<file path="src/rtl/rb_seq_pkg.sv">
// Shared types and widths for the register-bank instruction sequencer.
package rb_seq_pkg;

  localparam int unsigned REG_IDX_W       = 4;
  localparam int unsigned OP_W            = 4;
  localparam int unsigned DEF_TIMEOUT_CYC = 255;

  typedef enum logic [2:0] {
    ST_IDLE  = 3'd0,
    ST_READ  = 3'd1,
    ST_EXEC  = 3'd2,
    ST_WAIT  = 3'd3,
    ST_WRITE = 3'd4
  } state_e;

endpackage

</file>
<file path="src/rtl/rb_seq_if.sv">
// Instruction issue handshake between an issuer (master) and the sequencer (slave).
interface rb_seq_if;
  import rb_seq_pkg::*;

  logic                 instr_valid;
  logic                 instr_ready;
  logic [REG_IDX_W-1:0] instr_src1;
  logic [REG_IDX_W-1:0] instr_src2;
  logic [REG_IDX_W-1:0] instr_dest;
  logic [OP_W-1:0]      instr_op;
  logic                 instr_wb;

  modport master (
    output instr_valid, instr_src1, instr_src2, instr_dest, instr_op, instr_wb,
    input  instr_ready
  );

  modport slave (
    input  instr_valid, instr_src1, instr_src2, instr_dest, instr_op, instr_wb,
    output instr_ready
  );
endinterface

</file>
<file path="src/rtl/rb_seq_timer.sv">
// WAIT-state cycle counter: clears outside WAIT, counts while enabled, flags the last allowed cycle.
module rb_seq_timer #(
  parameter int unsigned TIMEOUT_CYC = 255
) (
  input  logic clk,
  input  logic rst,
  input  logic clr,
  input  logic en,
  output logic expire
);
  localparam logic [7:0] LAST_CNT = 8'(TIMEOUT_CYC - 1);

  logic [7:0] cnt_q, cnt_d;

  always_comb begin
    cnt_d = cnt_q;
    if (clr)     cnt_d = 8'd0;
    else if (en) cnt_d = cnt_q + 8'd1;
  end

  always_ff @(posedge clk or posedge rst) begin
    if (rst) cnt_q <= 8'd0;
    else     cnt_q <= cnt_d;
  end

  // Counter value k-1 during the k-th WAIT cycle, so this fires in cycle TIMEOUT_CYC.
  assign expire = en && (cnt_q == LAST_CNT);
endmodule

</file>
<file path="src/rtl/rb_sequencer.sv">
// Five-state register-bank/ALU instruction sequencer with WAIT timeout.
// Optional retired-instruction counter enabled by defining RB_SEQ_PERFCNT_EN.
module rb_sequencer
  import rb_seq_pkg::*;
#(
  parameter int unsigned TIMEOUT_CYC = DEF_TIMEOUT_CYC
) (
  input  logic                 clk,
  input  logic                 rst,
  rb_seq_if.slave              instr,
  output logic                 rb_rd1,
  output logic                 rb_rd2,
  output logic                 rb_wr,
  output logic [REG_IDX_W-1:0] rb_src1,
  output logic [REG_IDX_W-1:0] rb_src2,
  output logic [REG_IDX_W-1:0] rb_dest,
  output logic                 alu_start,
  output logic [OP_W-1:0]      alu_op,
  input  logic                 alu_done,
  output logic                 busy,
  output logic                 done,
  output logic                 err,
  output logic [31:0]          instr_count
);
  state_e               state_q, state_d;
  logic [REG_IDX_W-1:0] src1_q, src1_d, src2_q, src2_d, dest_q, dest_d;
  logic [OP_W-1:0]      op_q, op_d;
  logic                 wb_q, wb_d;
  logic                 err_q, err_d;
  logic                 tmr_expire;

  rb_seq_timer #(.TIMEOUT_CYC(TIMEOUT_CYC)) u_timer (
    .clk    (clk),
    .rst    (rst),
    .clr    (state_q != ST_WAIT),
    .en     (state_q == ST_WAIT),
    .expire (tmr_expire)
  );

  always_comb begin
    state_d = state_q;
    src1_d  = src1_q;
    src2_d  = src2_q;
    dest_d  = dest_q;
    op_d    = op_q;
    wb_d    = wb_q;
    err_d   = 1'b0;
    case (state_q)
      ST_IDLE: begin
        if (instr.instr_valid) begin
          src1_d  = instr.instr_src1;
          src2_d  = instr.instr_src2;
          dest_d  = instr.instr_dest;
          op_d    = instr.instr_op;
          wb_d    = instr.instr_wb;
          state_d = ST_READ;
        end
      end
      ST_READ:  state_d = ST_EXEC;
      ST_EXEC:  state_d = ST_WAIT;
      ST_WAIT: begin
        // A result arriving in the final allowed cycle still wins over the timeout.
        if (alu_done) begin
          state_d = ST_WRITE;
        end else if (tmr_expire) begin
          state_d = ST_IDLE;
          err_d   = 1'b1;
        end
      end
      ST_WRITE: state_d = ST_IDLE;
      default:  state_d = ST_IDLE;
    endcase
  end

  always_ff @(posedge clk or posedge rst) begin
    if (rst) begin
      state_q <= ST_IDLE;
      src1_q  <= '0;
      src2_q  <= '0;
      dest_q  <= '0;
      op_q    <= '0;
      wb_q    <= 1'b0;
      err_q   <= 1'b0;
    end else begin
      state_q <= state_d;
      src1_q  <= src1_d;
      src2_q  <= src2_d;
      dest_q  <= dest_d;
      op_q    <= op_d;
      wb_q    <= wb_d;
      err_q   <= err_d;
    end
  end

  assign instr.instr_ready = (state_q == ST_IDLE);
  assign busy      = (state_q != ST_IDLE);
  assign rb_rd1    = (state_q == ST_READ);
  assign rb_rd2    = (state_q == ST_READ);
  assign alu_start = (state_q == ST_EXEC);
  assign done      = (state_q == ST_WRITE);
  assign rb_wr     = (state_q == ST_WRITE) && wb_q && (dest_q != '0);
  assign err       = err_q;
  assign rb_src1   = src1_q;
  assign rb_src2   = src2_q;
  assign rb_dest   = dest_q;
  assign alu_op    = op_q;

`ifdef RB_SEQ_PERFCNT_EN
  logic [31:0] icnt_q, icnt_d;

  always_comb begin
    icnt_d = icnt_q;
    if (state_q == ST_WRITE) icnt_d = icnt_q + 32'd1;
  end

  always_ff @(posedge clk or posedge rst) begin
    if (rst) icnt_q <= 32'd0;
    else     icnt_q <= icnt_d;
  end

  assign instr_count = icnt_q;
`else
  assign instr_count = 32'd0;
`endif
endmodule

</file>
<file path="src/flat_wrapper.sv">
// flat-port wrapper written by rule: the top's interface ports become plain ports
module rb_sequencer_flat import rb_seq_pkg::*;
#(
  parameter int unsigned TIMEOUT_CYC = DEF_TIMEOUT_CYC
)
  (clk, rst, rb_rd1, rb_rd2, rb_wr, rb_src1, rb_src2, rb_dest, alu_start, alu_op, alu_done, busy, done, err, instr_count, instr_instr_valid, instr_instr_src1, instr_instr_src2, instr_instr_dest, instr_instr_op, instr_instr_wb, instr_instr_ready);
  rb_seq_if instr_i ();
  input  logic clk;
  input  logic rst;
  output logic rb_rd1;
  output logic rb_rd2;
  output logic rb_wr;
  output logic [REG_IDX_W-1:0] rb_src1;
  output logic [REG_IDX_W-1:0] rb_src2;
  output logic [REG_IDX_W-1:0] rb_dest;
  output logic alu_start;
  output logic [OP_W-1:0] alu_op;
  input  logic alu_done;
  output logic busy;
  output logic done;
  output logic err;
  output logic [31:0] instr_count;
  input wire logic [$bits(instr_i.instr_valid)-1:0] instr_instr_valid;
  input wire logic [$bits(instr_i.instr_src1)-1:0] instr_instr_src1;
  input wire logic [$bits(instr_i.instr_src2)-1:0] instr_instr_src2;
  input wire logic [$bits(instr_i.instr_dest)-1:0] instr_instr_dest;
  input wire logic [$bits(instr_i.instr_op)-1:0] instr_instr_op;
  input wire logic [$bits(instr_i.instr_wb)-1:0] instr_instr_wb;
  output wire logic [$bits(instr_i.instr_ready)-1:0] instr_instr_ready;
  assign instr_i.instr_valid = instr_instr_valid;
  assign instr_i.instr_src1 = instr_instr_src1;
  assign instr_i.instr_src2 = instr_instr_src2;
  assign instr_i.instr_dest = instr_instr_dest;
  assign instr_i.instr_op = instr_instr_op;
  assign instr_i.instr_wb = instr_instr_wb;
  assign instr_instr_ready = instr_i.instr_ready;
  rb_sequencer #(.TIMEOUT_CYC(TIMEOUT_CYC)) u_core (.clk(clk), .rst(rst), .instr(instr_i), .rb_rd1(rb_rd1), .rb_rd2(rb_rd2), .rb_wr(rb_wr), .rb_src1(rb_src1), .rb_src2(rb_src2), .rb_dest(rb_dest), .alu_start(alu_start), .alu_op(alu_op), .alu_done(alu_done), .busy(busy), .done(done), .err(err), .instr_count(instr_count));
endmodule
</file>
<file path="config.mk">
export PLATFORM = asap7
export DESIGN_NAME = rb_sequencer_flat
export DESIGN_NICKNAME = d
export VERILOG_FILES = /design/src/rtl/rb_seq_pkg.sv /design/src/rtl/rb_seq_if.sv /design/src/rtl/rb_seq_timer.sv /design/src/rtl/rb_sequencer.sv /design/src/flat_wrapper.sv
export SDC_FILE = /design/constraint.sdc
export NUM_CORES = 1
export LEC_CHECK = 0
export BUFFER_PORTS_ARGS = -buffer_cell BUFx4_ASAP7_75t_R
export CORE_MARGIN = 1
export CORE_UTILIZATION = 49
export CORNER = BC
export CTS_CLUSTER_DIAMETER = 40
export DETAILED_ROUTE_END_ITERATION = 12
export PLACE_DENSITY = 0.82
export SKIP_CTS_REPAIR_TIMING = 1
export SYNTH_ARGS = -nofsm -noshare
export SYNTH_HDL_FRONTEND = slang
export SYNTH_SLANG_ARGS = --single-unit
</file>
<file path="constraint.sdc">
# times in ps, capacitances in fF
create_clock -name clk -period 170 [get_ports clk]
set_input_delay 8.5 -clock clk [delete_from_list [all_inputs] [get_ports clk]]
set_output_delay 8.5 -clock clk [all_outputs]
set_load 5 [all_outputs]
</file>
# == After elaboration in Yosys (flattened, before gate mapping) ==
# Index checks and enable logic that the tools add are counted.
# word_totals
out_inout_bits,56
ram_bits,0
latchBits,0
word_cells,35
ff_bits,29
rom_bits,0
input_bits,21
mem_count,0
# classes
n_div,0
n_mul,0
reduce_logical,9
magnitude_cmp,0
mux,9
shift,0
n_eq_ne,8
bitwise_logic,0
n_addsub,1
# ops
op,count
$mux W8,2
$pmux W3 S4,1
$mux W3,3
$add A8 B1 Y8 const B,1
$eq A8 B8 Y1 const B,1
$eq A3 B2 Y1 const B,2
$ne A3 B2 Y1 const B,2
$reduce_and A2 Y1,2
$reduce_bool A4 Y1,1
$eq A3 B1 Y1 const B,1
$eq A3 B3 Y1 const B,1
$logic_and A1 B1 Y1,3
$logic_not A3 Y1,1
$mux W1,3
$reduce_bool A3 Y1,1
$ne A2 B2 Y1 const B,1
$reduce_bool A2 Y1,1

# == Logic depth before layout (Yosys ltp) ==
# Gate-level depths: netlist (run 1).
# logic_depth
ltp_word,5
depth_mapped,5
depth_no_buf,3

# == Hierarchy ==
# From an unflattened synthesis (run 1), not the netlist that was laid out.
# unflattened
cells_unflattened,178
hier_area_um2,23.211
# modules_own_cells
mod,seq_area_each_um2,cells_per_inst,area_per_inst_um2,n_inst
rb_sequencer,7.961,138,17.117,1
rb_seq_timer,3.033,40,6.094,1

# == Least setup slack after synthesis (run 1) ==
# No wires, ideal clock.
# synth_timing
path_type,reg-to-reg
start,register u_core.state_q[2]
end,"register u_core.op_q[0], in the netlist u_core.alu_op[0]"
setup_ps,14.6
stages_incl_launch_ff,5
arrival_ps,141.4
path_slack_ps,14.0
path_buffers,1
period_less_slack_ps,156.0
required_ps,155.4
cell_sequence,DFFASRHQNx1 > AND3x4 > NAND2x1 > BUFx3 > OA21x2
# synth_between
elab_chain_cells,2
# synth_lines
element,line_no,text
start: declaration,rb_sequencer.sv:25,"state_e state_q, state_d;"
start signal: assignment,rb_sequencer.sv:85,state_q <= state_d;
$logic_not A3 Y1,--,
via instr_instr_ready,flat_wrapper.sv:29,output wire logic [$bits(instr_i.instr_ready)-1:0] instr_instr_ready;
$reduce_and A2 Y1 (no source line),--,
end signal: assignment,rb_sequencer.sv:89,op_q <= op_d;
end: declaration,rb_sequencer.sv:27,"logic [OP_W-1:0] op_q, op_d;"
# The timed path passes the listed nets, and every way through them passes these cells.
# A chain may end at the register's enable or synchronous reset.

# == Worst setup path in the final report (run 1) ==
# layout_timing
start,register u_core.state_q[0]
end,output port rb_wr
# layout_between
elab_chain_cells,3
# layout_lines
element,line_no,text
$eq A3 B3 Y1,rb_sequencer.sv:101,assign rb_wr = (state_q == ST_WRITE) && wb_q && (dest_q != '0);
$logic_and A1 B1 Y1 (2 in a row),rb_sequencer.sv:101,
end: declaration,flat_wrapper.sv:12,output logic rb_wr;
# No other way between the ends.

==> results of run 1 <==
-- registers in the layout, summed over array words and instances, names as in the netlist --
register	cells
u_core.rb_src1	4
u_core.err	1
u_core.alu_op	4
u_core.u_timer.cnt_q	8
u_core.rb_dest	4
u_core.rb_src2	4
u_core.wb_q	1
u_core.state_q	3
-- cell usage in the layout, fill, tap and decap left out, types with 4 or more instances in the layout --
| cell type | netlist | routed |
|---|---|---|
| INVx1 | 26 | 26 |
| DFFASRHQNx1 | 29 | 29 |
| BUFx6f | 0 | 6 |
| OR3x1 | 4 | 4 |
| AND3x1 | 9 | 8 |
| TIELOx1 | 1 | 32 |
| OA21x2 | 17 | 17 |
| BUFx4 | 0 | 40 |
| OR2x2 | 18 | 18 |
| TIEHIx1 | 1 | 29 |
| BUFx3 | 4 | 16 |
| BUFx2 | 35 | 42 |
| AND2x2 | 4 | 4 |
-- Yosys cell counts --
master,count,share of area
BUFx2,35,0.11
DFFASRHQNx1,29,0.48
NAND2x1,4,0.015
BUFx3,4,0.015
OR2x2,18,0.069
TIEHIx1,1,0.0019
INVx1,26,0.050
TIELOx1,1,0.0019
AO32x1,1,0.0051
OA21x2,17,0.076
AND3x4,1,0.0090
XOR2x2,2,0.014
OR5x1,2,0.010
AND2x2,4,0.015
NOR2x1,3,0.012
OR4x1,3,0.013
OA211x2,2,0.010
AO31x2,1,0.010
OAI21x1,3,0.015
OR3x1,4,0.015
AND4x2,1,0.0051
AND3x1,9,0.035
AND4x1,1,0.0045
-- critical path, cell delays in order, from the launching register on --
cell and delay [ps]:
DFFASRHQNx1 52, BUFx3 20, NAND2x2 9, OR4x1 27
INVx1 9, BUFx6f 15
-- per-layer routing --
layer,vias up,wire length [um]
M7,-,0
M4,50,65
M3,153,254
M2,959,154
M1,698,-
M6,0,0
M5,0,33
-- cells by family after synthesis --
logic type / Yosys count / synth area share
AO/OA/AOI/OAI: 24 / 0.117
XOR/XNOR: 2 / 0.0141
buffers and inverters: 65 / 0.178
flip-flops: 29 / 0.483
other: 2 / 0.00385
AND/OR/NAND/NOR: 50 / 0.204
-- layout make-up --
| class | instances | area, um2 |
|---|---|---|
| inverter | 26 | 1.14 |
| tap | 48 | 1.40 |
| multi-input combinational | 76 | 7.86 |
| sequential | 29 | 11.0 |
| tie | 61 | 2.67 |
| clock buffer | 7 | 0.831 |
| clock inverter | 1 | 0.0875 |
| timing repair buffer | 99 | 9.05 |
| fill | 198 | 9.71 |
-- power groups by stage --
stage | sequential (mW) | clock, mW | combinational (mW)
global placement | 0.425 | 0 | 0.851
CTS | 0.419 | 0.218 | 0.858
finish | 0.418 | 0.220 | 0.956
detailed placement | 0.427 | 0 | 0.855
floorplan | 0.418 | 0 | 0.653
global route | 0.422 | 0.228 | 0.987
-- path summary, 6_finish.rpt --
path | start | endpoint | slack, ps | depth (start not counted)
max in group asynchronous | rst | u_core.rb_src1[1]$_DFFE_PP0P_ | 143 | 4
worst min-delay path | rst | u_core.rb_src1[3]$_DFFE_PP0P_ | 7 | 4
worst max-delay path | u_core.state_q[0]$_DFFE_PP0P_ | rb_wr | -11 | 5
worst min register to register | u_core.u_timer.cnt_q[7]$_DFF_PP0_ | u_core.u_timer.cnt_q[7]$_DFF_PP0_ | 51 | 2
worst max register to register | u_core.state_q[0]$_DFFE_PP0P_ | u_core.u_timer.cnt_q[4]$_DFF_PP0_ | 4 | 5
min in group clk | alu_done | u_core.state_q[2]$_DFFE_PP0P_ | 10 | 4
-- stage by stage --
step | instances | power, mW | utilization
after floorplan | 231 | 1.07 | -
after global placement | 294 | 1.28 | 0.669
after detailed placement | 294 | 1.28 | 0.669
after CTS | 302 | 1.50 | 0.690
after global routing | 347 | 1.64 | 0.778
final | 347 | 1.59 | 0.778
==> summary.md, run 1 <==
| Metric | Value |
|---|---|
| Status | finished with violations |
| Failing checks | negative setup slack |
| Period utilization | 1.06 |
| Crit Path Class | reg -> out |
| Comb power frac | 0.600 |
| Clock Skew | 3.20 ps |
| Area of placed instances | 29.2 um2 |
| Max clock buf depth | 2 |
| RSZ-0062 raised after global routing | yes |
| Avg Inst Size Synth | 0.132 um2 |
| Final count of hold timing violations | 0 |
| Clock slew at reported path FFs | 23 ps |
| Busiest grt layer | M2 |
| Sw frac | 0.379 |
| Crit. End Element | output port |
| CP max FO | 5 |
| Die area | 77.7 um2 |
| Synth cell types | 23 |
| Remaining DRCs | 0 |
| M4 Usage GRT | 0.0474 |
| Crit path time final | 181 ps |
| Clock power frac | 0.138 |
| Final WS setup | -10.5 ps |
| Critical Path AT | 172 ps |
| Post-Route WL | 508 um |
| GRT M2 Usage | 0.143 |
| Inserted Diodes | 0 |
| Number of nets in the layout | 319 |
| Max-slew violations | 0 |
| M3 Track Usage GR | 0.132 |
| DR iter-0 viols | 4 |
| # IOs | 77 |
| Pwr dens | 46,800 mW/mm2 |
| First-pass GRT wire length | around 690 um |
| Crit start category | register |
| Setup TNS | -13.3 ps |
| Sequential group share of total power | 0.262 |
| Max Fclk | 5540 MHz |
| Die X-Extent | 8.81 um |
| CTS Buf Count | 5 |
| Number of port buffers | 44 |
| CTS tree | built |
| Required @ worst endpoint | ~160 ps |
| GRT Residual Overflow | 0 |
| Total track usage | 0.0716 |
| Worst skew pair latency | 37 ps |
| VDD IR max | 0.0104 V |
| # Max-Cap Violations | 0 |
| Switching power | slightly above 0.6 mW |
| Via count | 1,860 |
| Via-to-Cell Ratio | 5.36 |
| Min Hold Slack | 6.88 ps |
| Worst hold path type | in -> async |
| Synth Warn # | 1 |
| Leakage | 18.5 nW |
| Sequential element share of the synthesized area | 0.483 |
| Number of routed nets with antenna violations | 0 |
| Largest net degree at the start of global routing | 30 |
| First-pass detailed-route iteration total | 2 |
| Vias in the first global route | 1,593 |
| Die span in y | 8.81 um |
| Number of H-tree levels | 2 |
| Cell Rows | 24 |
| Synthesized instance count | 172 |
| Least-Margin Pin Slew | 67.9 ps |
| Yosys reg bits | 29 |
| Clk root buf | BUFx2 |
| Post-Syn Area | 22.7 um2 |
| Wire length per cell | roughly 1.5 um |
| Post-place setup slack | around 20 ps |
| Core ar. | about 44 um2 |
| P_int | approximately 1 mW |
| Hpwl dp | 334 um |
| Clock sinks | 29 |
| Cell area after layout | 34.0 um2 |
| Slew HR | 0.788 |
| Ratio of cells with drive above 1 in the final layout | 0.522 |
| Endpoints failing setup | 3 |
| Final weighted congestion in routability-driven placement | 0.497 |
| Area grow syn2layout | 49.6% |
| Initial Util | 0.520 |
(Power assumes the default switching activity.)
==> inputs of run 2 (changes only) <==
--- a/config.mk
+++ b/config.mk
@@ -6,12 +6,14 @@
 export NUM_CORES = 1
 export LEC_CHECK = 0
 export BUFFER_PORTS_ARGS = -buffer_cell BUFx4_ASAP7_75t_R
+export CELL_PAD_IN_SITES_DETAIL_PLACEMENT = 0
+export CELL_PAD_IN_SITES_GLOBAL_PLACEMENT = 1
 export CORE_MARGIN = 1
-export CORE_UTILIZATION = 49
+export CORE_UTILIZATION = 37
 export CORNER = BC
 export CTS_CLUSTER_DIAMETER = 40
 export DETAILED_ROUTE_END_ITERATION = 12
-export PLACE_DENSITY = 0.82
+export PLACE_DENSITY_LB_ADDON = 0.1
 export SKIP_CTS_REPAIR_TIMING = 1
 export SYNTH_ARGS = -nofsm -noshare
 export SYNTH_HDL_FRONTEND = slang
==> run 2 against run 1 <==
Against the previous run: the flow still finishes with violations (negative setup slack); count of clock-buffer cells in the layout unchanged; design area is 1.1% lower; first-iteration DRC count grew to 5.0 times the previous value; maximum frequency rose by 5.0%; power down 5.4%; worst hold slack got worse by 4.4 ps; sequential share of layout area is 0.36 points higher; non-clock buffer count is 5 lower; highest routed layer unchanged.
==> summary.md, run 2 (synthesized netlist as in run 1, its figures left out) <==
| Metric | Value |
|---|---|
| VDD IR max | 0.00691 V (-33%) |
| GRT Residual Overflow | 0 (unchanged) |
| Slew HR | 0.699 (-0.0892) |
| Max clock buf depth | 2 (unchanged) |
| CTS Buf Count | 5 (unchanged) |
| Inserted Diodes | 0 (unchanged) |
| Post-Route WL | 465 um (-8.5%) |
| Max-slew violations | 0 (unchanged) |
| Number of nets in the layout | 314 (-1.6%) |
| Vias in the first global route | 1,544 (-3.1%) |
| Number of H-tree levels | 2 (unchanged) |
| RSZ-0062 raised after global routing | yes |
| Post-route total power | 1.51 mW (-5.4%) |
| Total track usage | 0.0564 (-0.0151) |
| Via count | 1,713 (-7.9%) |
| Wire length on M2 | 167 um (+8.4%) |
| Worst hold path type | in -> reg |
| M4 WL | 45 um (-31%) |
| Wire length per cell | 1.33 um (-9.0%) |
| Clock slew at reported path FFs | 20 ps (-4 ps) |
| Remaining DRCs | 0 (unchanged) |
| Die area | 96.8 um2 (+25%) |
| Crit Path Class | reg -> reg |
| Status | finished with violations |
| Cell Rows | 28 (+17%) |
| Die X-Extent | 9.84 um (+12%) |
| DR WL M3 | 222 um (-13%) |
| Number of port buffers | 44 (unchanged) |
| Crit. End Element | register |
| Max Fclk | 5820 MHz (+5.0%) |
| Ratio of cells with drive above 1 in the final layout | 0.509 (-0.0132) |
| Crit path time final | 172 ps (-8.57 ps) |
| Most common cell after layout, fill and taps aside | BUFx2 |
| Pwr dens | 44,800 mW/mm2 (-4.4%) |
| Area grow syn2layout | 47.9% |
| Largest register by flop count | u_core.u_timer.cnt_q |
| Min Hold Slack | 2.49 ps (-4.39 ps) |
| Clk root buf | BUFx2 |
| Max reg flops | 8 (unchanged) |
| Least-Margin Pin Slew | 96.5 ps (+28.5 ps) |
| Clock Skew | 2.63 ps (-0.572 ps) |
| DR iter-0 viols | 20 (+16) |
| Via-to-Cell Ratio | 4.91 (-8.4%) |
| Worst skew pair latency | 36 ps (-2 ps) |
| # Max-Cap Violations | 0 (unchanged) |
| First-pass detailed-route iteration total | 4 (+2) |
| Slowest cell on the critical path | DFFASRHQNx1 |
| Clock sinks | 29 (unchanged) |
| Largest net degree at the start of global routing | 18 (-40%) |
| Final weighted congestion in routability-driven placement | 0.514 (+3.4%) |
| CP max FO | 9 (+4) |
| Total of fill cells in the finished design | 344 (+74%) |
| Core ar. | 58.8 um2 (+34%) |
| Die span in y | 9.84 um (+12%) |
| First-pass GRT wire length | 691 um (-0.43%) |
| Critical Path, Cell by Cell | BUFx3 -> AND4x2 -> BUFx6f -> OR2x2 -> OA21x2 |
| Hpwl dp | 342 um (+2.4%) |
| Required @ worst endpoint | 193 ps (+31 ps) |
| Initial Util | 0.387 (-0.133) |
| # IOs | 77 (unchanged) |
| CP max stage delay | 59 ps (+6 ps) |
| Endpoints failing setup | 15 (+12) |
| Final count of hold timing violations | 0 (unchanged) |
| Failing checks | negative setup slack |
| Period utilization | 1.01 (-0.0504) |
| Crit start category | register |
| Leakage | 18.0 nW (-2.5%) |
| Number of routed nets with antenna violations | 0 (unchanged) |
| Critical Path AT | 195 ps (+23 ps) |
| CTS tree | built |
| Commonest cells after routing, fill and taps aside | BUFx2 (42), BUFx4 (39), TIELOx1 (32) |
| Final WS setup | -1.93 ps (+8.57 ps) |
-- run 2: worst paths after layout --
| path | start | end | slack [ps] | depth (start not counted) |
|---|---|---|---|---|
| setup / recovery | u_core.state_q[1]$_DFFE_PP0P_ | u_core.rb_dest[2]$_DFFE_PP0P_ | -2 | 5 |
| hold / removal | alu_done | u_core.err$_DFF_PP0_ | 2 | 4 |
| setup reg to reg | u_core.state_q[1]$_DFFE_PP0P_ | u_core.rb_dest[2]$_DFFE_PP0P_ | -2 | 5 |
| hold reg to reg | u_core.u_timer.cnt_q[7]$_DFF_PP0_ | u_core.u_timer.cnt_q[7]$_DFF_PP0_ | 50 | 2 |
| max in group asynchronous | rst | u_core.state_q[0]$_DFFE_PP0P_ | 107 | 4 |
| min in group asynchronous | rst | u_core.alu_op[0]$_DFFE_PP0P_ | 9 | 3 |
-- run 2: cell type report --
cell class,count,area (um2),share of cell area
repair buffers,94,8.79,0.261
multi-input cells,76,7.80,0.232
inverters,26,1.15,0.0342
tie cells,61,2.67,0.0793
well taps,56,1.63,0.0485
flip-flops and latches,29,11.0,0.327
clock buffers,7,0.612,0.0182
-- run 2: per-layer routing --
| layer | up-vias | part of all wire | track usage |
|---|---|---|---|
| M6 | 0 | 0 | 0 |
| M2 | 872 | 0.36 | 0.108 |
| M3 | 106 | 0.48 | 0.105 |
| M7 | - | 0 | 0 |
| M1 | 687 | - | - |
| M5 | 0 | 0.065 | 0.0260 |
| M4 | 48 | 0.097 | 0.0395 |
-- run 2: stage by stage --
stage | area, um2 | setup TNS [ps] | instances | worst slack, ps | utilization
after global routing | 33.7 | -43.5 | 349 | -3.40 | 0.572
final | 33.7 | -22.3 | 349 | -1.93 | 0.572
after floorplan | 25.3 | 0 | 231 | 14.0 | -
after detailed placement | 29.3 | 0 | 300 | 6.88 | 0.499
after CTS | 29.9 | -24.3 | 307 | -20.0 | 0.509
after global placement | 29.3 | 0 | 300 | 6.99 | 0.499
-- run 2: worst max-delay path, delay by kind of cell (launching register included) --
kind	cells	cell delay, ps
simple gates	2	44
flops	1	59
compound gates	1	15
buf+inv	2	38
-- run 2: power by group --
| group | switching (mW) | total (mW) | internal [mW] |
|---|---|---|---|
| registers | 0.0486 | 0.422 | 0.373 |
| logic | 0.441 | 0.927 | 0.486 |
| clock network | 0.0849 | 0.158 | 0.0733 |
